The PDK used here is ASAP7 with modified .lib files: the timing, capacitance and power values were changed, while the .lef, .gds and wire RC files are unchanged. All results below are for the modified .lib, and differ from what the original PDK gives.

### src/rtl/sid_bus_arbiter.sv
// sid_bus_arbiter: two-port round-robin arbiter for the voice register write bus,
// plus the CLKEN strobe divider.
// Build option: define SID_ARB_ATOMIC_EN to hold the bus for the writer of a
// frequency/pulse-width low byte until its high byte lands (or a timeout expires).
module sid_bus_arbiter #(
    parameter int unsigned CLK_DIV      = 12,
    parameter int unsigned LOCK_TIMEOUT = 15
) (
    input  logic       CLK,
    input  logic       RESETn,
    input  logic       A_VALID,
    output logic       A_READY,
    input  logic [4:0] A_ADDR,
    input  logic [7:0] A_DATA,
    input  logic       B_VALID,
    output logic       B_READY,
    input  logic [4:0] B_ADDR,
    input  logic [7:0] B_DATA,
    output logic       CLKEN,
    output logic       WR,
    output logic [4:0] ADDR,
    output logic [7:0] DATA,
    output logic       GRANT,
    output logic       LOCKED
);

    logic [7:0] div_q, div_d;
    logic       clken_q, clken_d;
    logic       div_wrap;

    logic       wr_q, wr_d;
    logic [4:0] addr_q, addr_d;
    logic [7:0] data_q, data_d;
    logic       grant_q, grant_d;
    logic       last_q, last_d;  // 1: B was granted last

    logic       a_open, b_open;
    logic       a_rdy, b_rdy;
    logic       acc, sel_b;
    logic [4:0] acc_addr;
    logic [7:0] acc_data;

`ifdef SID_ARB_ATOMIC_EN
    typedef enum logic [1:0] {StOpen, StLockA, StLockB} state_e;
    state_e     state_q, state_d;
    logic [7:0] timer_q, timer_d;

    // Voice-relative offsets 0 and 2 (freq lo, pw lo) open an atomic pair.
    function automatic logic is_trigger(input logic [4:0] addr);
        case (addr)
            5'd0, 5'd2, 5'd7, 5'd9, 5'd14, 5'd16: is_trigger = 1'b1;
            default:                              is_trigger = 1'b0;
        endcase
    endfunction
`endif

    // Free-running CLKEN divider, independent of bus traffic.
    always_comb begin
        div_wrap = (div_q == 8'(CLK_DIV - 1));
        div_d    = div_wrap ? 8'd0 : div_q + 8'd1;
        clken_d  = div_wrap;
    end

    // Grant selection: round-robin when open, owner-only when locked.
    always_comb begin
        a_open = A_VALID && (!B_VALID || last_q);
        b_open = B_VALID && (!A_VALID || !last_q);
`ifdef SID_ARB_ATOMIC_EN
        a_rdy  = a_open;
        b_rdy  = b_open;
        unique case (state_q)
            StLockA: begin
                a_rdy = A_VALID;
                b_rdy = 1'b0;
            end
            StLockB: begin
                a_rdy = 1'b0;
                b_rdy = B_VALID;
            end
            default: begin
                a_rdy = a_open;
                b_rdy = b_open;
            end
        endcase
`else
        a_rdy  = a_open;
        b_rdy  = b_open;
`endif
        acc      = a_rdy || b_rdy;
        sel_b    = b_rdy;
        acc_addr = sel_b ? B_ADDR : A_ADDR;
        acc_data = sel_b ? B_DATA : A_DATA;
    end

    // Forward the accepted write one cycle later; hold the bus when idle.
    always_comb begin
        wr_d    = acc;
        addr_d  = acc ? acc_addr : addr_q;
        data_d  = acc ? acc_data : data_q;
        grant_d = acc ? sel_b : grant_q;
        last_d  = acc ? sel_b : last_q;
    end

`ifdef SID_ARB_ATOMIC_EN
    // Lock state and timer; an owner accept beats timer expiry in the same cycle.
    always_comb begin
        state_d = state_q;
        timer_d = timer_q;
        if (acc && is_trigger(acc_addr)) begin
            state_d = sel_b ? StLockB : StLockA;
            timer_d = 8'(LOCK_TIMEOUT);
        end else if (acc && (state_q != StOpen)) begin
            // Only the owner can be accepted while locked.
            state_d = StOpen;
        end else if (state_q != StOpen) begin
            if (timer_q == 8'd1) begin
                state_d = StOpen;
            end else begin
                timer_d = timer_q - 8'd1;
            end
        end
    end

    // Lock state registers.
    always_ff @(posedge CLK or negedge RESETn) begin
        if (!RESETn) begin
            state_q <= StOpen;
            timer_q <= 8'd0;
        end else begin
            state_q <= state_d;
            timer_q <= timer_d;
        end
    end

    assign LOCKED = (state_q != StOpen);
`else
    assign LOCKED = 1'b0;
`endif

    // Divider and bus output registers.
    always_ff @(posedge CLK or negedge RESETn) begin
        if (!RESETn) begin
            div_q   <= 8'd0;
            clken_q <= 1'b0;
            wr_q    <= 1'b0;
            addr_q  <= 5'd0;
            data_q  <= 8'd0;
            grant_q <= 1'b0;
            last_q  <= 1'b1;
        end else begin
            div_q   <= div_d;
            clken_q <= clken_d;
            wr_q    <= wr_d;
            addr_q  <= addr_d;
            data_q  <= data_d;
            grant_q <= grant_d;
            last_q  <= last_d;
        end
    end

    assign A_READY = a_rdy;
    assign B_READY = b_rdy;
    assign CLKEN   = clken_q;
    assign WR      = wr_q;
    assign ADDR    = addr_q;
    assign DATA    = data_q;
    assign GRANT   = grant_q;

endmodule

### config.mk
export PLATFORM = asap7
export DESIGN_NAME = sid_bus_arbiter
export DESIGN_NICKNAME = d
export VERILOG_FILES = /design/src/rtl/sid_bus_arbiter.sv
export SDC_FILE = /design/constraint.sdc
export NUM_CORES = 1
export LEC_CHECK = 0
export ABC_AREA = 1
export BUFFER_PORTS_ARGS = -buffer_cell BUFx2_ASAP7_75t_R
export CAP_MARGIN = 20
export CORE_ASPECT_RATIO = 0.7
export CORE_UTILIZATION = 46
export CORNER = WC
export CTS_CLUSTER_DIAMETER = 8
export DETAILED_ROUTE_END_ITERATION = 7
export PLACE_DENSITY = 0.72
export SLEW_MARGIN = 20
export SYNTH_ARGS = -nofsm -noshare
export SYNTH_HDL_FRONTEND = slang
export SYNTH_SLANG_ARGS = --single-unit
export WC_NLDM_LIB_FILES = /design/modified/asap7sc7p5t_AO_RVT_SS_nldm_211120.lib /design/modified/asap7sc7p5t_INVBUF_RVT_SS_nldm_220122.lib /design/modified/asap7sc7p5t_OA_RVT_SS_nldm_211120.lib /design/modified/asap7sc7p5t_SIMPLE_RVT_SS_nldm_211120.lib /design/modified/asap7sc7p5t_SEQ_RVT_SS_nldm_220123.lib
### constraint.sdc
# times in ps, capacitances in fF
create_clock -name CLK -period 530 [get_ports CLK]
set_input_delay 106 -clock CLK [delete_from_list [all_inputs] [get_ports CLK]]
set_output_delay 106 -clock CLK [all_outputs]
set_load 10 [all_outputs]
### asap7_excerpts/config.mk
# Excerpt of asap7/config.mk
# The design's config.mk overrides what is set with ?=.
export DONT_USE_CELLS          = *x1p*_ASAP7* *xp*_ASAP7*
export DONT_USE_CELLS          += SDF* ICG*
export IO_PLACER_H             ?= M4
export IO_PLACER_V             ?= M5
export PLACE_DENSITY ?= 0.60
export MIN_ROUTING_LAYER       ?= M2
export MIN_CLK_ROUTING_LAYER   ?= M4
export MAX_ROUTING_LAYER       ?= M7
### asap7_excerpts/tech.lef
# Excerpt of asap7/lef/asap7_tech_1x_201209.lef
LAYER M2
  TYPE ROUTING ;
  DIRECTION HORIZONTAL ;
  WIDTH 0.018 ;
  PITCH 0.045 0.036 ;
END M2
LAYER M3
  TYPE ROUTING ;
  DIRECTION VERTICAL ;
  PITCH 0.036 ;
  WIDTH 0.018 ;
END M3
LAYER M4
  TYPE ROUTING ;
  DIRECTION HORIZONTAL ;
  PITCH 0.048 ;
  WIDTH 0.024 ;
END M4
LAYER M5
  TYPE ROUTING ;
  DIRECTION VERTICAL ;
  PITCH 0.048 ;
  WIDTH 0.024 ;
END M5
LAYER M6
  TYPE ROUTING ;
  DIRECTION HORIZONTAL ;
  PITCH 0.064 ;
  WIDTH 0.032 ;
END M6
LAYER M7
  TYPE ROUTING ;
  DIRECTION VERTICAL ;
  PITCH 0.064 ;
  WIDTH 0.032 ;
  TYPE ROUTING ;
  DIRECTION VERTICAL ;
END M7
# Excerpt of asap7/lef/asap7sc7p5t_28_R_1x_220121a.lef
SITE asap7sc7p5t
  CLASS CORE ;
  SIZE 0.054 BY 0.270 ;
END asap7sc7p5t
### asap7_excerpts/setRC.tcl
# Excerpt of asap7/setRC.tcl
# Resistance in kohm and capacitance in fF, per um of wire. Final timing uses extracted values instead.
set_layer_rc -layer M2 -resistance 4.62311E-02 -capacitance 1.84542E-01
set_layer_rc -layer M3 -resistance 3.63251E-02 -capacitance 1.53955E-01
set_layer_rc -layer M4 -resistance 2.03083E-02 -capacitance 1.89434E-01
set_layer_rc -layer M5 -resistance 1.93005E-02 -capacitance 1.71593E-01
set_layer_rc -layer M6 -resistance 1.18619E-02 -capacitance 1.76146E-01
set_layer_rc -layer M7 -resistance 1.25311E-02 -capacitance 1.47030E-01
set_wire_rc -signal -resistance 3.23151E-02 -capacitance 1.73323E-01
set_wire_rc -clock -resistance 5.13971E-02 -capacitance 1.44549E-01
### asap7_excerpts/modified/cells.lib
/* Modified .lib (not the original ASAP7 values) */
/* An excerpt, not the whole library; the values are the modified ones that the flow read. It holds,
   for a selection of cell families, the type with the most instances after synthesis of run 1. Some
   cells of the worst setup path after layout of run 1 are included. Some of that path's arcs have
   their delay table, with only the index points near the path's slews and loads. The other tables
   are samples, cut to their first index points. Units and nominal conditions, the same in each
   file, are given once. Everything else is left out. */
/* /design/modified/asap7sc7p5t_AO_RVT_SS_nldm_211120.lib (modified) */
library (asap7sc7p5t_AO_RVT_SS_nldm_211120) {
  delay_model : table_lookup;
  capacitive_load_unit (1,ff);
  leakage_power_unit : "1pW";
  time_unit : "1ps";
  voltage_unit : "1V";
  nom_voltage : 0.63;
  lu_table_template (delay_template_7x7_x1) {
    variable_1 : input_net_transition;
    variable_2 : total_output_net_capacitance;
  }
  power_lut_template (power_template_7x7_x1) {
    variable_1 : input_transition_time;
    variable_2 : total_output_net_capacitance;
  }
  cell (AOI21x1_ASAP7_75t_R) {
    area : 0.11664;
    leakage_power () {
      value : 2894.03;
    }
    pin (Y) {
      direction : output;
      function : "(!A1 * !B) + (!A2 * !B)";
      max_capacitance : 23.04;
      timing () {
        related_pin : "A1";
        timing_sense : negative_unate;
        timing_type : combinational;
        cell_rise (delay_template_7x7_x1) {
          index_1 ("5, 10, 20");
          index_2 ("0.36, 0.72, 1.44");
          values ( \
            "10.9605, 13.1975, 17.5046", \
            "12.0424, 14.2956, 18.6651", \
            "14.0899, 16.4532, 20.8456" \
          );
        }
      }
      internal_power () {
        related_pin : "B";
        when : "(!A1 * !A2)";
        rise_power (power_template_7x7_x1) {
          index_1 ("5, 10");
          index_2 ("0.36, 0.72");
          values ( \
            "0.216704, 0.219358", \
            "0.21297, 0.214377" \
          );
        }
      }
    }
    pin (A1) {
      direction : input;
      capacitance : 1.01916;
    }
    pin (A2) {
      direction : input;
      capacitance : 0.876498;
    }
    pin (B) {
      direction : input;
      capacitance : 1.05569;
    }
  }
}
/* /design/modified/asap7sc7p5t_INVBUF_RVT_SS_nldm_220122.lib (modified) */
library (asap7sc7p5t_INVBUF_RVT_SS_nldm_211120) {
  lu_table_template (delay_template_7x7_x1) {
    variable_1 : input_net_transition;
    variable_2 : total_output_net_capacitance;
  }
  cell (BUFx12f_ASAP7_75t_R) {
    area : 0.26244;
    leakage_power () {
      value : 18104.6;
    }
    pin (Y) {
      direction : output;
      function : "A";
      max_capacitance : 368.64;
    }
    pin (A) {
      direction : input;
      capacitance : 2.71974;
    }
  }
  cell (BUFx2_ASAP7_75t_R) {
    area : 0.0729;
    pin (Y) {
      direction : output;
      function : "A";
      max_capacitance : 92.16;
      timing () {
        related_pin : "A";
        timing_sense : positive_unate;
        timing_type : combinational;
        cell_rise (delay_template_7x7_x1) {
          index_1 ("10, 20");
          index_2 ("2.88, 5.76, 11.52, 23.04");
          values ( \
            "24.9842, 32.5376, 47.3609, 76.5028", \
            "27.7846, 35.4235, 50.1887, 79.4195" \
          );
        }
      }
    }
    pin (A) {
      direction : input;
      capacitance : 0.633125;
    }
  }
  cell (INVx1_ASAP7_75t_R) {
    area : 0.04374;
    leakage_power () {
      value : 1414.32;
    }
    pin (Y) {
      direction : output;
      function : "!A";
      max_capacitance : 46.08;
      timing () {
        related_pin : "A";
        timing_sense : negative_unate;
        timing_type : combinational;
        cell_rise (delay_template_7x7_x1) {
          index_1 ("5, 10");
          index_2 ("0.72, 1.44, 2.88");
          values ( \
            "12.42, 18.2791, 29.8484", \
            "14.6319, 20.5314, 32.1139" \
          );
        }
      }
    }
    pin (A) {
      direction : input;
      capacitance : 0.607704;
    }
  }
}
/* /design/modified/asap7sc7p5t_OA_RVT_SS_nldm_211120.lib (modified) */
library (asap7sc7p5t_OA_RVT_SS_nldm_211120) {
  lu_table_template (delay_template_7x7_x1) {
    variable_1 : input_net_transition;
    variable_2 : total_output_net_capacitance;
  }
  cell (OAI21x1_ASAP7_75t_R) {
    area : 0.11664;
    leakage_power () {
      value : 2921.09;
    }
    pin (Y) {
      direction : output;
      function : "(!A1 * !A2) + (!B)";
      max_capacitance : 46.08;
      timing () {
        related_pin : "A1";
        timing_sense : negative_unate;
        timing_type : combinational;
        cell_rise (delay_template_7x7_x1) {
          index_1 ("5, 10, 20");
          index_2 ("0.72, 1.44");
          values ( \
            "11.3341, 14.8412", \
            "12.3922, 15.8827", \
            "14.6613, 18.1606" \
          );
        }
      }
    }
    pin (A1) {
      direction : input;
      capacitance : 1.40869;
    }
    pin (A2) {
      direction : input;
      capacitance : 1.19788;
    }
    pin (B) {
      direction : input;
      capacitance : 1.59956;
    }
  }
}
/* /design/modified/asap7sc7p5t_SIMPLE_RVT_SS_nldm_211120.lib (modified) */
library (asap7sc7p5t_SIMPLE_RVT_SS_nldm_211120) {
  lu_table_template (delay_template_7x7_x1) {
    variable_1 : input_net_transition;
    variable_2 : total_output_net_capacitance;
  }
  power_lut_template (power_template_7x7_x1) {
    variable_1 : input_transition_time;
    variable_2 : total_output_net_capacitance;
  }
  cell (AND2x2_ASAP7_75t_R) {
    area : 0.08748;
    leakage_power () {
      value : 3952.31;
    }
    pin (Y) {
      direction : output;
      function : "(A * B)";
      max_capacitance : 92.16;
      timing () {
        related_pin : "B";
        timing_sense : positive_unate;
        timing_type : combinational;
        cell_rise (delay_template_7x7_x1) {
          index_1 ("40, 80, 160");
          index_2 ("1.44, 2.88, 5.76");
          values ( \
            "31.3236, 35.8383, 43.8328", \
            "38.6949, 43.3429, 51.4907", \
            "48.829, 53.6648, 61.6744" \
          );
        }
      }
    }
    pin (A) {
      direction : input;
      capacitance : 0.60412;
    }
    pin (B) {
      direction : input;
      capacitance : 0.662024;
    }
  }
  cell (NAND2x2_ASAP7_75t_R) {
    area : 0.1458;
    leakage_power () {
      value : 3855.2;
    }
    pin (Y) {
      direction : output;
      function : "(!A) + (!B)";
      max_capacitance : 92.16;
      timing () {
        related_pin : "A";
        timing_sense : negative_unate;
        timing_type : combinational;
        cell_rise (delay_template_7x7_x1) {
          index_1 ("80, 160, 320");
          index_2 ("1.44, 2.88");
          values ( \
            "36.8789, 44.6294", \
            "50.166, 60.7234", \
            "68.7306, 82.7336" \
          );
        }
      }
      internal_power () {
        related_pin : "B";
        rise_power (power_template_7x7_x1) {
          index_1 ("5, 10");
          index_2 ("1.44, 2.88, 5.76");
          values ( \
            "0.301642, 0.310817, 0.317343", \
            "0.292462, 0.303516, 0.308533" \
          );
        }
      }
    }
    pin (A) {
      direction : input;
      capacitance : 1.82704;
    }
    pin (B) {
      direction : input;
      capacitance : 1.94917;
    }
  }
  cell (NOR2x1_ASAP7_75t_R) {
    area : 0.08748;
    leakage_power () {
      value : 2637.43;
    }
    pin (Y) {
      direction : output;
      function : "(!A * !B)";
      max_capacitance : 46.08;
      timing () {
        related_pin : "A";
        timing_sense : negative_unate;
        timing_type : combinational;
        cell_rise (delay_template_7x7_x1) {
          index_1 ("5, 10, 20");
          index_2 ("0.72, 1.44");
          values ( \
            "10.7374, 14.318", \
            "11.9941, 15.6013", \
            "14.1697, 17.8038" \
          );
        }
      }
    }
    pin (A) {
      direction : input;
      capacitance : 0.893195;
    }
    pin (B) {
      direction : input;
      capacitance : 0.907871;
    }
  }
  cell (TIEHIx1_ASAP7_75t_R) {
    area : 0.04374;
    leakage_power () {
      value : 1.47836;
    }
    pin (H) {
      direction : output;
      function : "1";
    }
  }
  cell (XOR2x2_ASAP7_75t_R) {
    area : 0.16038;
    leakage_power () {
      value : 7142.62;
    }
    pin (Y) {
      direction : output;
      function : "(A * !B) + (!A * B)";
      max_capacitance : 92.16;
      timing () {
        related_pin : "A";
        timing_sense : positive_unate;
        timing_type : combinational;
        when : "!B";
        cell_rise (delay_template_7x7_x1) {
          index_1 ("5, 10");
          index_2 ("1.44, 2.88, 5.76");
          values ( \
            "33.3685, 39.5361, 50.163", \
            "34.8399, 40.9943, 51.6136" \
          );
        }
      }
    }
    pin (A) {
      direction : input;
      capacitance : 0.813365;
    }
    pin (B) {
      direction : input;
      capacitance : 0.86511;
    }
  }
}
/* /design/modified/asap7sc7p5t_SEQ_RVT_SS_nldm_220123.lib (modified) */
library (asap7sc7p5t_SEQ_RVT_SS_nldm_220123) {
  lu_table_template (delay_template_7x7) {
    variable_1 : input_net_transition;
    variable_2 : total_output_net_capacitance;
  }
  power_lut_template (passive_power_template_7x1) {
    variable_1 : input_transition_time;
  }
  cell (DFFASRHQNx1_ASAP7_75t_R) {
    area : 0.37908;
    leakage_power () {
      value : 10011;
    }
    pin (QN) {
      direction : output;
      function : "IQN";
      max_capacitance : 46.08;
      timing () {
        related_pin : "CLK";
        timing_sense : non_unate;
        timing_type : rising_edge;
        cell_fall (delay_template_7x7) {
          index_1 ("20, 40, 80");
          index_2 ("2.88, 5.76, 11.52");
          values ( \
            "138.98, 165.072, 206.578", \
            "147.761, 173.835, 215.386", \
            "161.798, 187.899, 229.456" \
          );
        }
      }
    }
    pin (CLK) {
      direction : input;
      capacitance : 0.494739;
      internal_power () {
        when : "(!D * !RESETN * !SETN * !QN)";
        rise_power (passive_power_template_7x1) {
          index_1 ("5, 10, 20");
          values ( \
            "0.195287, 0.19384, 0.19155" \
          );
        }
      }
    }
    pin (D) {
      direction : input;
      capacitance : 0.601705;
    }
    pin (RESETN) {
      direction : input;
      capacitance : 0.802588;
    }
    pin (SETN) {
      direction : input;
      capacitance : 1.17011;
    }
    ff (IQN,IQNN) {
      clear : "!SETN";
      clocked_on : "CLK";
      next_state : "!D";
      preset : "!RESETN";
    }
  }
}
Results with the modified .lib:
### Word level (Yosys, flattened, before mapping)

Cells that the tools add are included.

| storage, ports and cells | value |
|---|---|
| register bits | 25 |
| logic and storage cells | 20 |
| input port bits | 30 |
| output and inout bits | 19 |

| cells by class | value |
|---|---|
| reductions and logical operators | 8 |
| equality and inequality tests | 1 |
| muxes and demuxes | 3 |
| add/subtract/negate cells | 1 |

Operators with widths:

| kind | count |
|---|---|
| $mux W8 | 2 |
| $add A8 B1 Y8 const B | 1 |
| $eq A8 B4 Y1 const B | 1 |
| $mux W5 | 1 |
| $logic_not A1 Y1 | 3 |
| $logic_or A1 B1 Y1 | 3 |
| $logic_and A1 B1 Y1 | 2 |

### Logic depth before layout (Yosys ltp)

Gate-level depths: netlist of run 1.

| logic depth | value |
|---|---|
| depth in word-level cells | 4 |
| depth in mapped cells | 5 |
| gate-level depth less buffers | 5 |

### Least setup slack after synthesis of run 1

Ideal clock, no wire load.

| path | value |
|---|---|
| path kind | register to output |
| from | register last_q |
| to | output port A_READY |
| path buffers | 1 |
| arrival time | 293.4 ps |
| path slack | 130.6 ps |
| required time | 424.0 ps |
| cell stages (with the launch flop) | 4 |
| cells stage by stage | DFFASRHQNx1 NAND2x2 BUFx3 AND2x2 |

| between the ends | value |
|---|---|
| cells in the longest elaborated chain, start to end | 2 |

RTL lines:

| element | RTL line | RTL |
|---|---|---|
| start: declaration | 35 | `logic last_q, last_d;` |
| start signal: assignment | 157 | `last_q <= last_d;` |
| $logic_or A1 B1 Y1 | 66 | `a_open = A_VALID && (!B_VALID \|\| last_q);` |
| $logic_and A1 B1 Y1 | 66 |  |
| end: declaration | 12 | `output logic A_READY,` |

No other way between the ends.

### Worst setup path in the final report of run 1

Same ends and word-level chain as after synthesis.

### Cells and area after synthesis of run 1, for the excerpt's cell types

Cells by type:

| cell type | count | area (µm²) |
|---|---|---|
| AOI21x1 | 29 | 3.383 |
| DFFASRHQNx1 | 25 | 9.477 |
| INVx1 | 23 | 1.006 |
| AND2x2 | 18 | 1.575 |
| OAI21x1 | 13 | 1.516 |
| NAND2x2 | 12 | 1.750 |
| NOR2x1 | 12 | 1.050 |
| XOR2x2 | 3 | 0.481 |
| BUFx12f | 2 | 0.525 |
| BUFx2 | 2 | 0.146 |
| TIEHIx1 | 1 | 0.044 |
| other types (12) | 23 | 2.464 |
| total | 163 | 23.415 |

### Cell delays on the worst setup path of the routed design of run 1

Extracted parasitics: loads include the wires, and delays are computed at the effective capacitance, not at the whole load.

| launch | value |
|---|---|
| path kind | register to output |
| clock arrival at the launching flip-flop | 60.4 ps |

Arc by arc:

| cell type | timing arc | edges | wire delay to the input (ps) | input transition (ps) | fanout | output load (fF) | arc delay (ps) | output arrival (ps) |
|---|---|---|---|---|---|---|---|---|
| DFFASRHQNx1 | CLK to QN | rise to fall | 0.0 | 56.0 | 3 | 4.78 | 170.4 | 230.8 |
| NAND2x2 | A to Y | fall to rise | 0.2 | 104.0 | 2 | 1.35 | 40.3 | 271.3 |
| AND2x2 | B to Y | rise to rise | 0.1 | 42.3 | 1 | 0.90 | 30.0 | 301.4 |
| BUFx2 | A to Y | rise to rise | 0.1 | 14.3 | 1 | 10.20 | 44.6 | 346.1 |

| at the end point | value |
|---|---|
| arrival time | 347.2 ps |
| required time | 424.0 ps |
| path slack | 76.8 ps |

Results with the modified .lib:
==> results of run 1 <==
[sequential cells by signal, indices dropped and copies added (netlist names)]
register  cells
div_q         8
WR            1
ADDR          5
GRANT         1
DATA          8
CLKEN         1
last_q        1
[cells by family (layout without fill, tap and decap cells)]
group / count (synthesis) / count (layout) / share of synthesized area [%]
flip-flops: 25 / 25 / 40.47
AO/OA/AOI/OAI: 45 / 45 / 22.17
other: 2 / 26 / 0.3736
buffers and inverters: 33 / 77 / 9.963
XOR/XNOR: 3 / 3 / 2.055
AND/OR/NAND/NOR: 55 / 55 / 24.97
[stage by stage]
step	area, µm²	setup slack (ps)	total power (W)	hold WS [ps]	util [%]
floorplan	24.47	130.6	0.00006880	51.59	-
global placement	28.01	126.0	0.00007607	123.7	58.27
detailed placement	28.01	122.7	0.00007611	124.4	58.27
CTS	28.27	75.69	0.00009403	38.53	58.81
global route	28.27	65.63	0.00009667	37.30	58.81
finish	28.27	76.84	0.00009315	33.23	58.81
[report_power, final]
group           total, W  switching [W]  internal, W
clock network  0.0000183      0.0000140   0.00000427
registers      0.0000344     0.00000123    0.0000330
logic          0.0000405      0.0000297    0.0000105
total          0.0000931      0.0000449    0.0000477
[metal layers]
layer / vias up / part of all wire, % / wire length, µm / track usage [%]
M1: 612 / - / - / -
M2: 801 / 42 / 164 / 14.80
M3: 74 / 41 / 160 / 10.68
M4: 29 / 9.6 / 37 / 3.520
M5: 0 / 6.2 / 24 / 2.595
M6: 0 / 0 / 0 / 0
M7: - / 0 / 0 / 0
[worst reg2reg max path, stage delays in order (launching register included)]
cell and delay [ps]:
DFFASRHQNx1 170, NAND2x2 41, BUFx2 60, AOI21x1 30, OAI21x1 19
[cells in the final DEF, fill, tap and decap left out, drive strengths merged]
cell | synthesis | final
AOI21 | 29 | 29
TIELO | 1 | 1
AND2 | 18 | 18
AO21 | 2 | 2
AND3 | 1 | 1
OAI21 | 13 | 13
XOR2 | 3 | 3
NOR2 | 14 | 14
OA21 | 1 | 1
NAND2 | 19 | 19
INV | 24 | 25
BUF | 9 | 52
DFFASRHQN | 25 | 25
NOR3 | 3 | 3
TIEHI | 1 | 25
[worst min-delay path by stage]
stage,startpoint,to,slack [ps],cells after the start
6_report,RESETn,ADDR[2],33,1
5_1_grt,RESETn,ADDR[2],37,1
4_1_cts,RESETn,ADDR[2],39,1
3_5_place_dp,RESETn,ADDR[2],124,1
3_3_place_gp,RESETn,ADDR[2],124,1
2_1_floorplan,RESETn,last_q,52,0
[cell type report]
cell class	count	area [µm²]	share of cell area, %
well taps	42	1.225	4.332
multi-input cells	103	11.52	40.74
inverters	24	1.079	3.816
repair buffers	49	3.572	12.64
flip-flops and latches	25	9.477	33.52
clock buffers	3	0.2187	0.7736
clock inverters	1	0.04374	0.1547
tie cells	26	1.137	4.023
==> key figures, run 1 <==
Status
  – Status: finished clean

Synth
  – Synth cell count leaders: AOI21x1 (29), DFFASRHQNx1 (25), INVx1 (23)
  – #FFs+latches synth: 25
  – Synth cell types: 23
  – Area leader, netlist: DFFASRHQNx1
  – Syn Inst Count: 163
  – Count leader, synth: AOI21x1
  – Syn_area_per_cell: 0.1437 µm²
  – Top cells by area, synth: DFFASRHQNx1 (40%), AOI21x1 (14%), NAND2x2 (7.5%)
  – Synth Cell Area: 23.42 µm²
  – Ys flop type: DFFASRHQNx1
  – Synth warn: 1
  – FFs w/ async S/R, synth: 100.0%
  – Synth top area share: 40.47%
  – Register area share after synthesis: 40.47%

Clocking
  – Worst-path clk slew: 56 ps
  – Clock Sinks: 25
  – CTS buffer count: 3
  – Max clock buf depth: 2
  – CTS HTree Levels: 1
  – CTS tree: built
  – # Post-CTS Setup Buffers: 0
  – Worst-Skew Late Latency: 60 ps
  – CTS resizes: 0
  – Hold buffer count at cts: 0
  – Root Buffer: BUFx2

GRT
  – Largest net degree at the start of global routing: 26
  – First-pass GRT wire length: 671 µm
  – All-Layer GR Usage: 6.360%
  – Vias in the first global route: 1513
  – Grt total ovfl: 0

Critical path
  – Arrival @ worst endpoint: 347 ps
  – Critical path's largest stage delay: 170 ps
  – CP Cell Sequence: NAND2x2 -> AND2x2 -> BUFx2
  – Setup Crit Path Kind: reg2out
  – Critical path data required time: 424 ps
  – CP max-delay cell: DFFASRHQNx1
  – Worst r2r dst: ADDR[3]
  – Crit end category: output port
  – Worst Path Max Fanout: 3
  – Reg2reg start: last_q
  – Critical Path End: A_READY
  – CP startpoint: last_q
  – Levels on crit path: 3
  – Critical path buffers and inverters: 1
  – Flop-to-flop setup slack: 178 ps
  – CP startpoint kind: flip-flop
  – Reg2reg path depth: 4
  – Kind of cell adding the most delay to the critical path: flip-flops

Floorplanning
  – CORE AREA: 48.07 µm²
  – Die Ht: 7.969 µm
  – Row count: 21
  – IO Count: 49
  – Die area: 83.89 µm²
  – Starting Density: 48.71%
  – Die extent in x: 10.53 µm

Timing
  – Unrepaired setup endpoints after global routing: no
  – Clock skew: 7.330 ps
  – Final worst-path cycle share: 85.50%
  – Worst-Margin Slew: 157.4 ps
  – Setup-failing EPs final: 0
  – Final Critical Period: 453.2 ps
  – Slew HR: 50.83%
  – Final hold viol count: 0
  – Setup TNS: 0 ps
  – F_max: 2.207 GHz
  – Slew Viols, Final: 0

Route
  – DRC violation count after routing: 0
  – Iter 0 DRT Violations: 12
  – Final ANT Viol Nets: 0
  – Vias per cell: 5.553
  – Mean routed wirelength per cell: 1.414 µm
  – Total Wirelength: 386 µm
  – Via Count: 1516
  – Drt first pass iters: 3

Final layout
  – Final net count: 262
  – # fillers: 283
  – Share of cells above drive strength 1: 38.96%
  – Inserted Diodes: 0
  – Post-Layout Cell Count: 273
  – P&R area growth vs syn: 20.74%

Place
  – Port Buffers: 47
  – DP Cell Count: 269
  – RePlAce Congestion: 0.5157
  – DP HPWL: 304.6 µm

Power and ir drop
  – Cell leakage power: 493.9 nW
  – Worst-case vdd ir drop: 1272 µV
  – Power Density: 3295 mW/mm²

Run
  – Total of max-cap violations: 0

Worst hold path
  – Hold Path Class: in2async
Power figures use the tool's default switching activity.
==> run 2, diff against run 1 <==
--- a/config.mk
+++ b/config.mk
@@ -13,7 +13,8 @@
 export CORNER = WC
 export CTS_CLUSTER_DIAMETER = 8
 export DETAILED_ROUTE_END_ITERATION = 7
-export PLACE_DENSITY = 0.72
+export GPL_TIMING_DRIVEN = 0
+export PLACE_DENSITY = 0.84
 export SLEW_MARGIN = 20
 export SYNTH_ARGS = -nofsm -noshare
 export SYNTH_HDL_FRONTEND = slang
Results with the modified .lib:
==> run 2 against run 1 <==
  * Clock power increased by 9.8%
  * Sequential share of layout area decreased by 1.3 points
  * Critical endpoint unchanged
  * Critical path type unchanged
  * Hold slack got worse by 2.3 ps
  * Clock skew decreased by 2.4 ps
  * Largest power group unchanged
==> key figures, run 2 (same netlist as run 1, synthesis figures left out) <==
Status
  – Status: finished clean (unchanged)

Floorplanning
  – Die extent in x: 10.53 µm (unchanged)
  – IO Count: 49 (unchanged)
  – Die Ht: 7.969 µm (unchanged)
  – Die area: 83.89 µm² (unchanged)
  – CORE AREA: 48.07 µm² (unchanged)
  – Row count: 21 (unchanged)
  – Starting Density: 48.71% (unchanged)

Timing
  – Worst-Margin Slew: 153.5 ps (was 157.4 ps)
  – Final worst-path cycle share: 93.63% (was 85.50%)
  – Slew Viols, Final: 0 (unchanged)
  – Unrepaired setup endpoints after global routing: no (unchanged)
  – Final Critical Period: 496.2 ps (was 453.2 ps)
  – F_max: 2.015 GHz (was 2.207 GHz)
  – Setup-failing EPs final: 0 (unchanged)
  – Clock skew: 4.943 ps (was 7.330 ps)
  – Final hold viol count: 0 (unchanged)
  – Slew HR: 52.03% (was 50.83%)
  – Setup TNS: 0 ps (unchanged)

Final layout
  – Most common cell after layout, fill and taps aside: BUFx2 (unchanged)
  – Register area: 9.477 µm² (unchanged)
  – Post-route cell area: 29.42 µm² (was 28.27 µm²)
  – Final net count: 269 (was 262)
  – Share of cells above drive strength 1: 41.18% (was 38.96%)
  – Multi-input logic area: 11.52 µm² (unchanged)
  – Final core utilization: 61.21% (was 58.81%)
  – Inserted Diodes: 0 (unchanged)
  – Post-Layout Cell Count: 280 (was 273)
  – # fillers: 274 (was 283)
  – P&R area growth vs syn: 25.66% (was 20.74%)
  – Commonest non-fill, non-tap cells in the layout: BUFx2 (52), AOI21x1 (29), DFFASRHQNx1 (25), TIEHIx1 (25), INVx1 (23) (was BUFx2 (52), AOI21x1 (29), DFFASRHQNx1 (25), TIEHIx1 (25), INVx1 (24))

Clocking
  – Worst-path clk slew: 61 ps (was 56 ps)
  – Root Buffer: BUFx2 (unchanged)
  – CTS tree: built (unchanged)
  – CTS HTree Levels: 1 (unchanged)
  – CTS buffer count: 3 (unchanged)
  – Clock Sinks: 25 (unchanged)
  – Max clock buf depth: 2 (unchanged)
  – Worst-Skew Late Latency: 61 ps (was 60 ps)

Place
  – DP Cell Count: 275 (was 269)
  – Placed cell area: 29.04 µm² (was 28.01 µm²)
  – RePlAce Congestion: 0.5093 (was 0.5157)
  – Port Buffers: 46 (was 47)
  – DP HPWL: 317.3 µm (was 304.6 µm)

Critical path
  – Flop-to-flop setup slack: 203 ps (was 178 ps)
  – Worst Path Max Fanout: 10 (was 3)
  – Crit end category: output port (unchanged)
  – Arrival @ worst endpoint: 390 ps (was 347 ps)
  – CP startpoint: last_q (unchanged)
  – Critical path data required time: 424 ps (about the same)
  – Reg2reg start: last_q (unchanged)
  – CP startpoint kind: flip-flop (unchanged)
  – Setup Crit Path Kind: reg2out (unchanged)
  – Reg2reg path depth: 6 (was 4)
  – Worst r2r dst: DATA[3] (was ADDR[3])

Route
  – Iter 0 DRT Violations: 13 (was 12)
  – Total Wirelength: 389 µm (was 386 µm)
  – Final ANT Viol Nets: 0 (unchanged)
  – DRC violation count after routing: 0 (unchanged)
  – Mean routed wirelength per cell: 1.389 µm (was 1.414 µm)
  – Vias per cell: 5.593 (was 5.553)
  – Via Count: 1566 (was 1516)
  – Drt first pass iters: 2 (was 3)

Power and ir drop
  – Worst-case vdd ir drop: 1480 µV (was 1272 µV)
  – Cell leakage power: 537.0 nW (was 493.9 nW)
  – Power Density: 3297 mW/mm² (was 3295 mW/mm²)

Worst hold path
  – Hold Path Class: in2async (unchanged)

Run
  – Total of max-cap violations: 0 (unchanged)

GRT
  – Vias in the first global route: 1626 (was 1513)
  – Grt total ovfl: 0 (unchanged)
  – First-pass GRT wire length: 697 µm (was 671 µm)
  – Largest net degree at the start of global routing: 26 (unchanged)
  – All-Layer GR Usage: 6.422% (was 6.360%)
-- run 2: cell types whose count changed in the layout (fill, tap and decap cells not counted) --
| cell | previous run | this run |
|---|---|---|
| BUFx12f | 0 | 2 |
| INVx1 | 24 | 23 |
| INVx4 | 0 | 1 |
| BUFx6f | 0 | 2 |
| BUFx4f | 0 | 1 |
| BUFx3 | 0 | 2 |
-- run 2: worst max path at each step --
stage                    to  slack, ps  cells after the start
floorplan           A_READY        131                      3
global placement    A_READY         97                      4
detailed placement  A_READY         98                      4
CTS                 A_READY          7                      4
global route        A_READY         25                      4
finish              A_READY         34                      4
-- run 2: timing repair --
| action | 4_1_cts | 5_1_grt |
|---|---|---|
| gates resized for setup | 0 | 0 |
| hold buffers | 0 | 0 |
| setup buffers | 0 | 1 |
| setup endpoints to repair | 0 | 1 |
-- run 2: per-stage QoR --
step | power [W] | hold slack (ps) | worst slack (ps)
global route | 0.0001005 | 30.68 | 24.82
CTS | 0.00009734 | 33.68 | 7.243
global placement | 0.00007761 | 123.2 | 96.96
floorplan | 0.00006880 | 51.59 | 130.6
detailed placement | 0.00007789 | 123.6 | 97.69
finish | 0.00009700 | 30.98 | 33.76
-- run 2: final cells by class --
cell class                      instances  area share (%)
Multi-Input combinational cell        103           39.15
Sequential cell                        25           32.21
Tap cell                               42           4.163
Clock inverter                          1          0.2973
Buffer                                  9           4.262
Inverter                               24           3.667
Clock buffer                            3          0.7433
Tie cell                               26           3.865
Timing Repair Buffer                   47           11.65
-- run 2: routing by layer --
layer	wire (µm)	up-vias	GRT usage [%]
M2	151	826	14.54
M6	0	0	0
M1	-	626	-
M3	167	88	11.75
M7	0	-	0
M4	48	26	3.568
M5	21	0	1.784
-- run 2: worst max-delay path, stage by stage, from the launching register on --
cell and delay, ps:
DFFASRHQNx1 153, NAND2x2 53, BUFx3 46, AND2x2 30
BUFx2 44
-- run 2: power by group --
part | internal (W) | leakage (nW) | total [W] | switching, W
registers | 0.0000330 | 142 | 0.0000343 | 0.00000112
clock network | 0.00000475 | 7.35 | 0.0000201 | 0.0000154
logic | 0.0000119 | 387 | 0.0000426 | 0.0000303
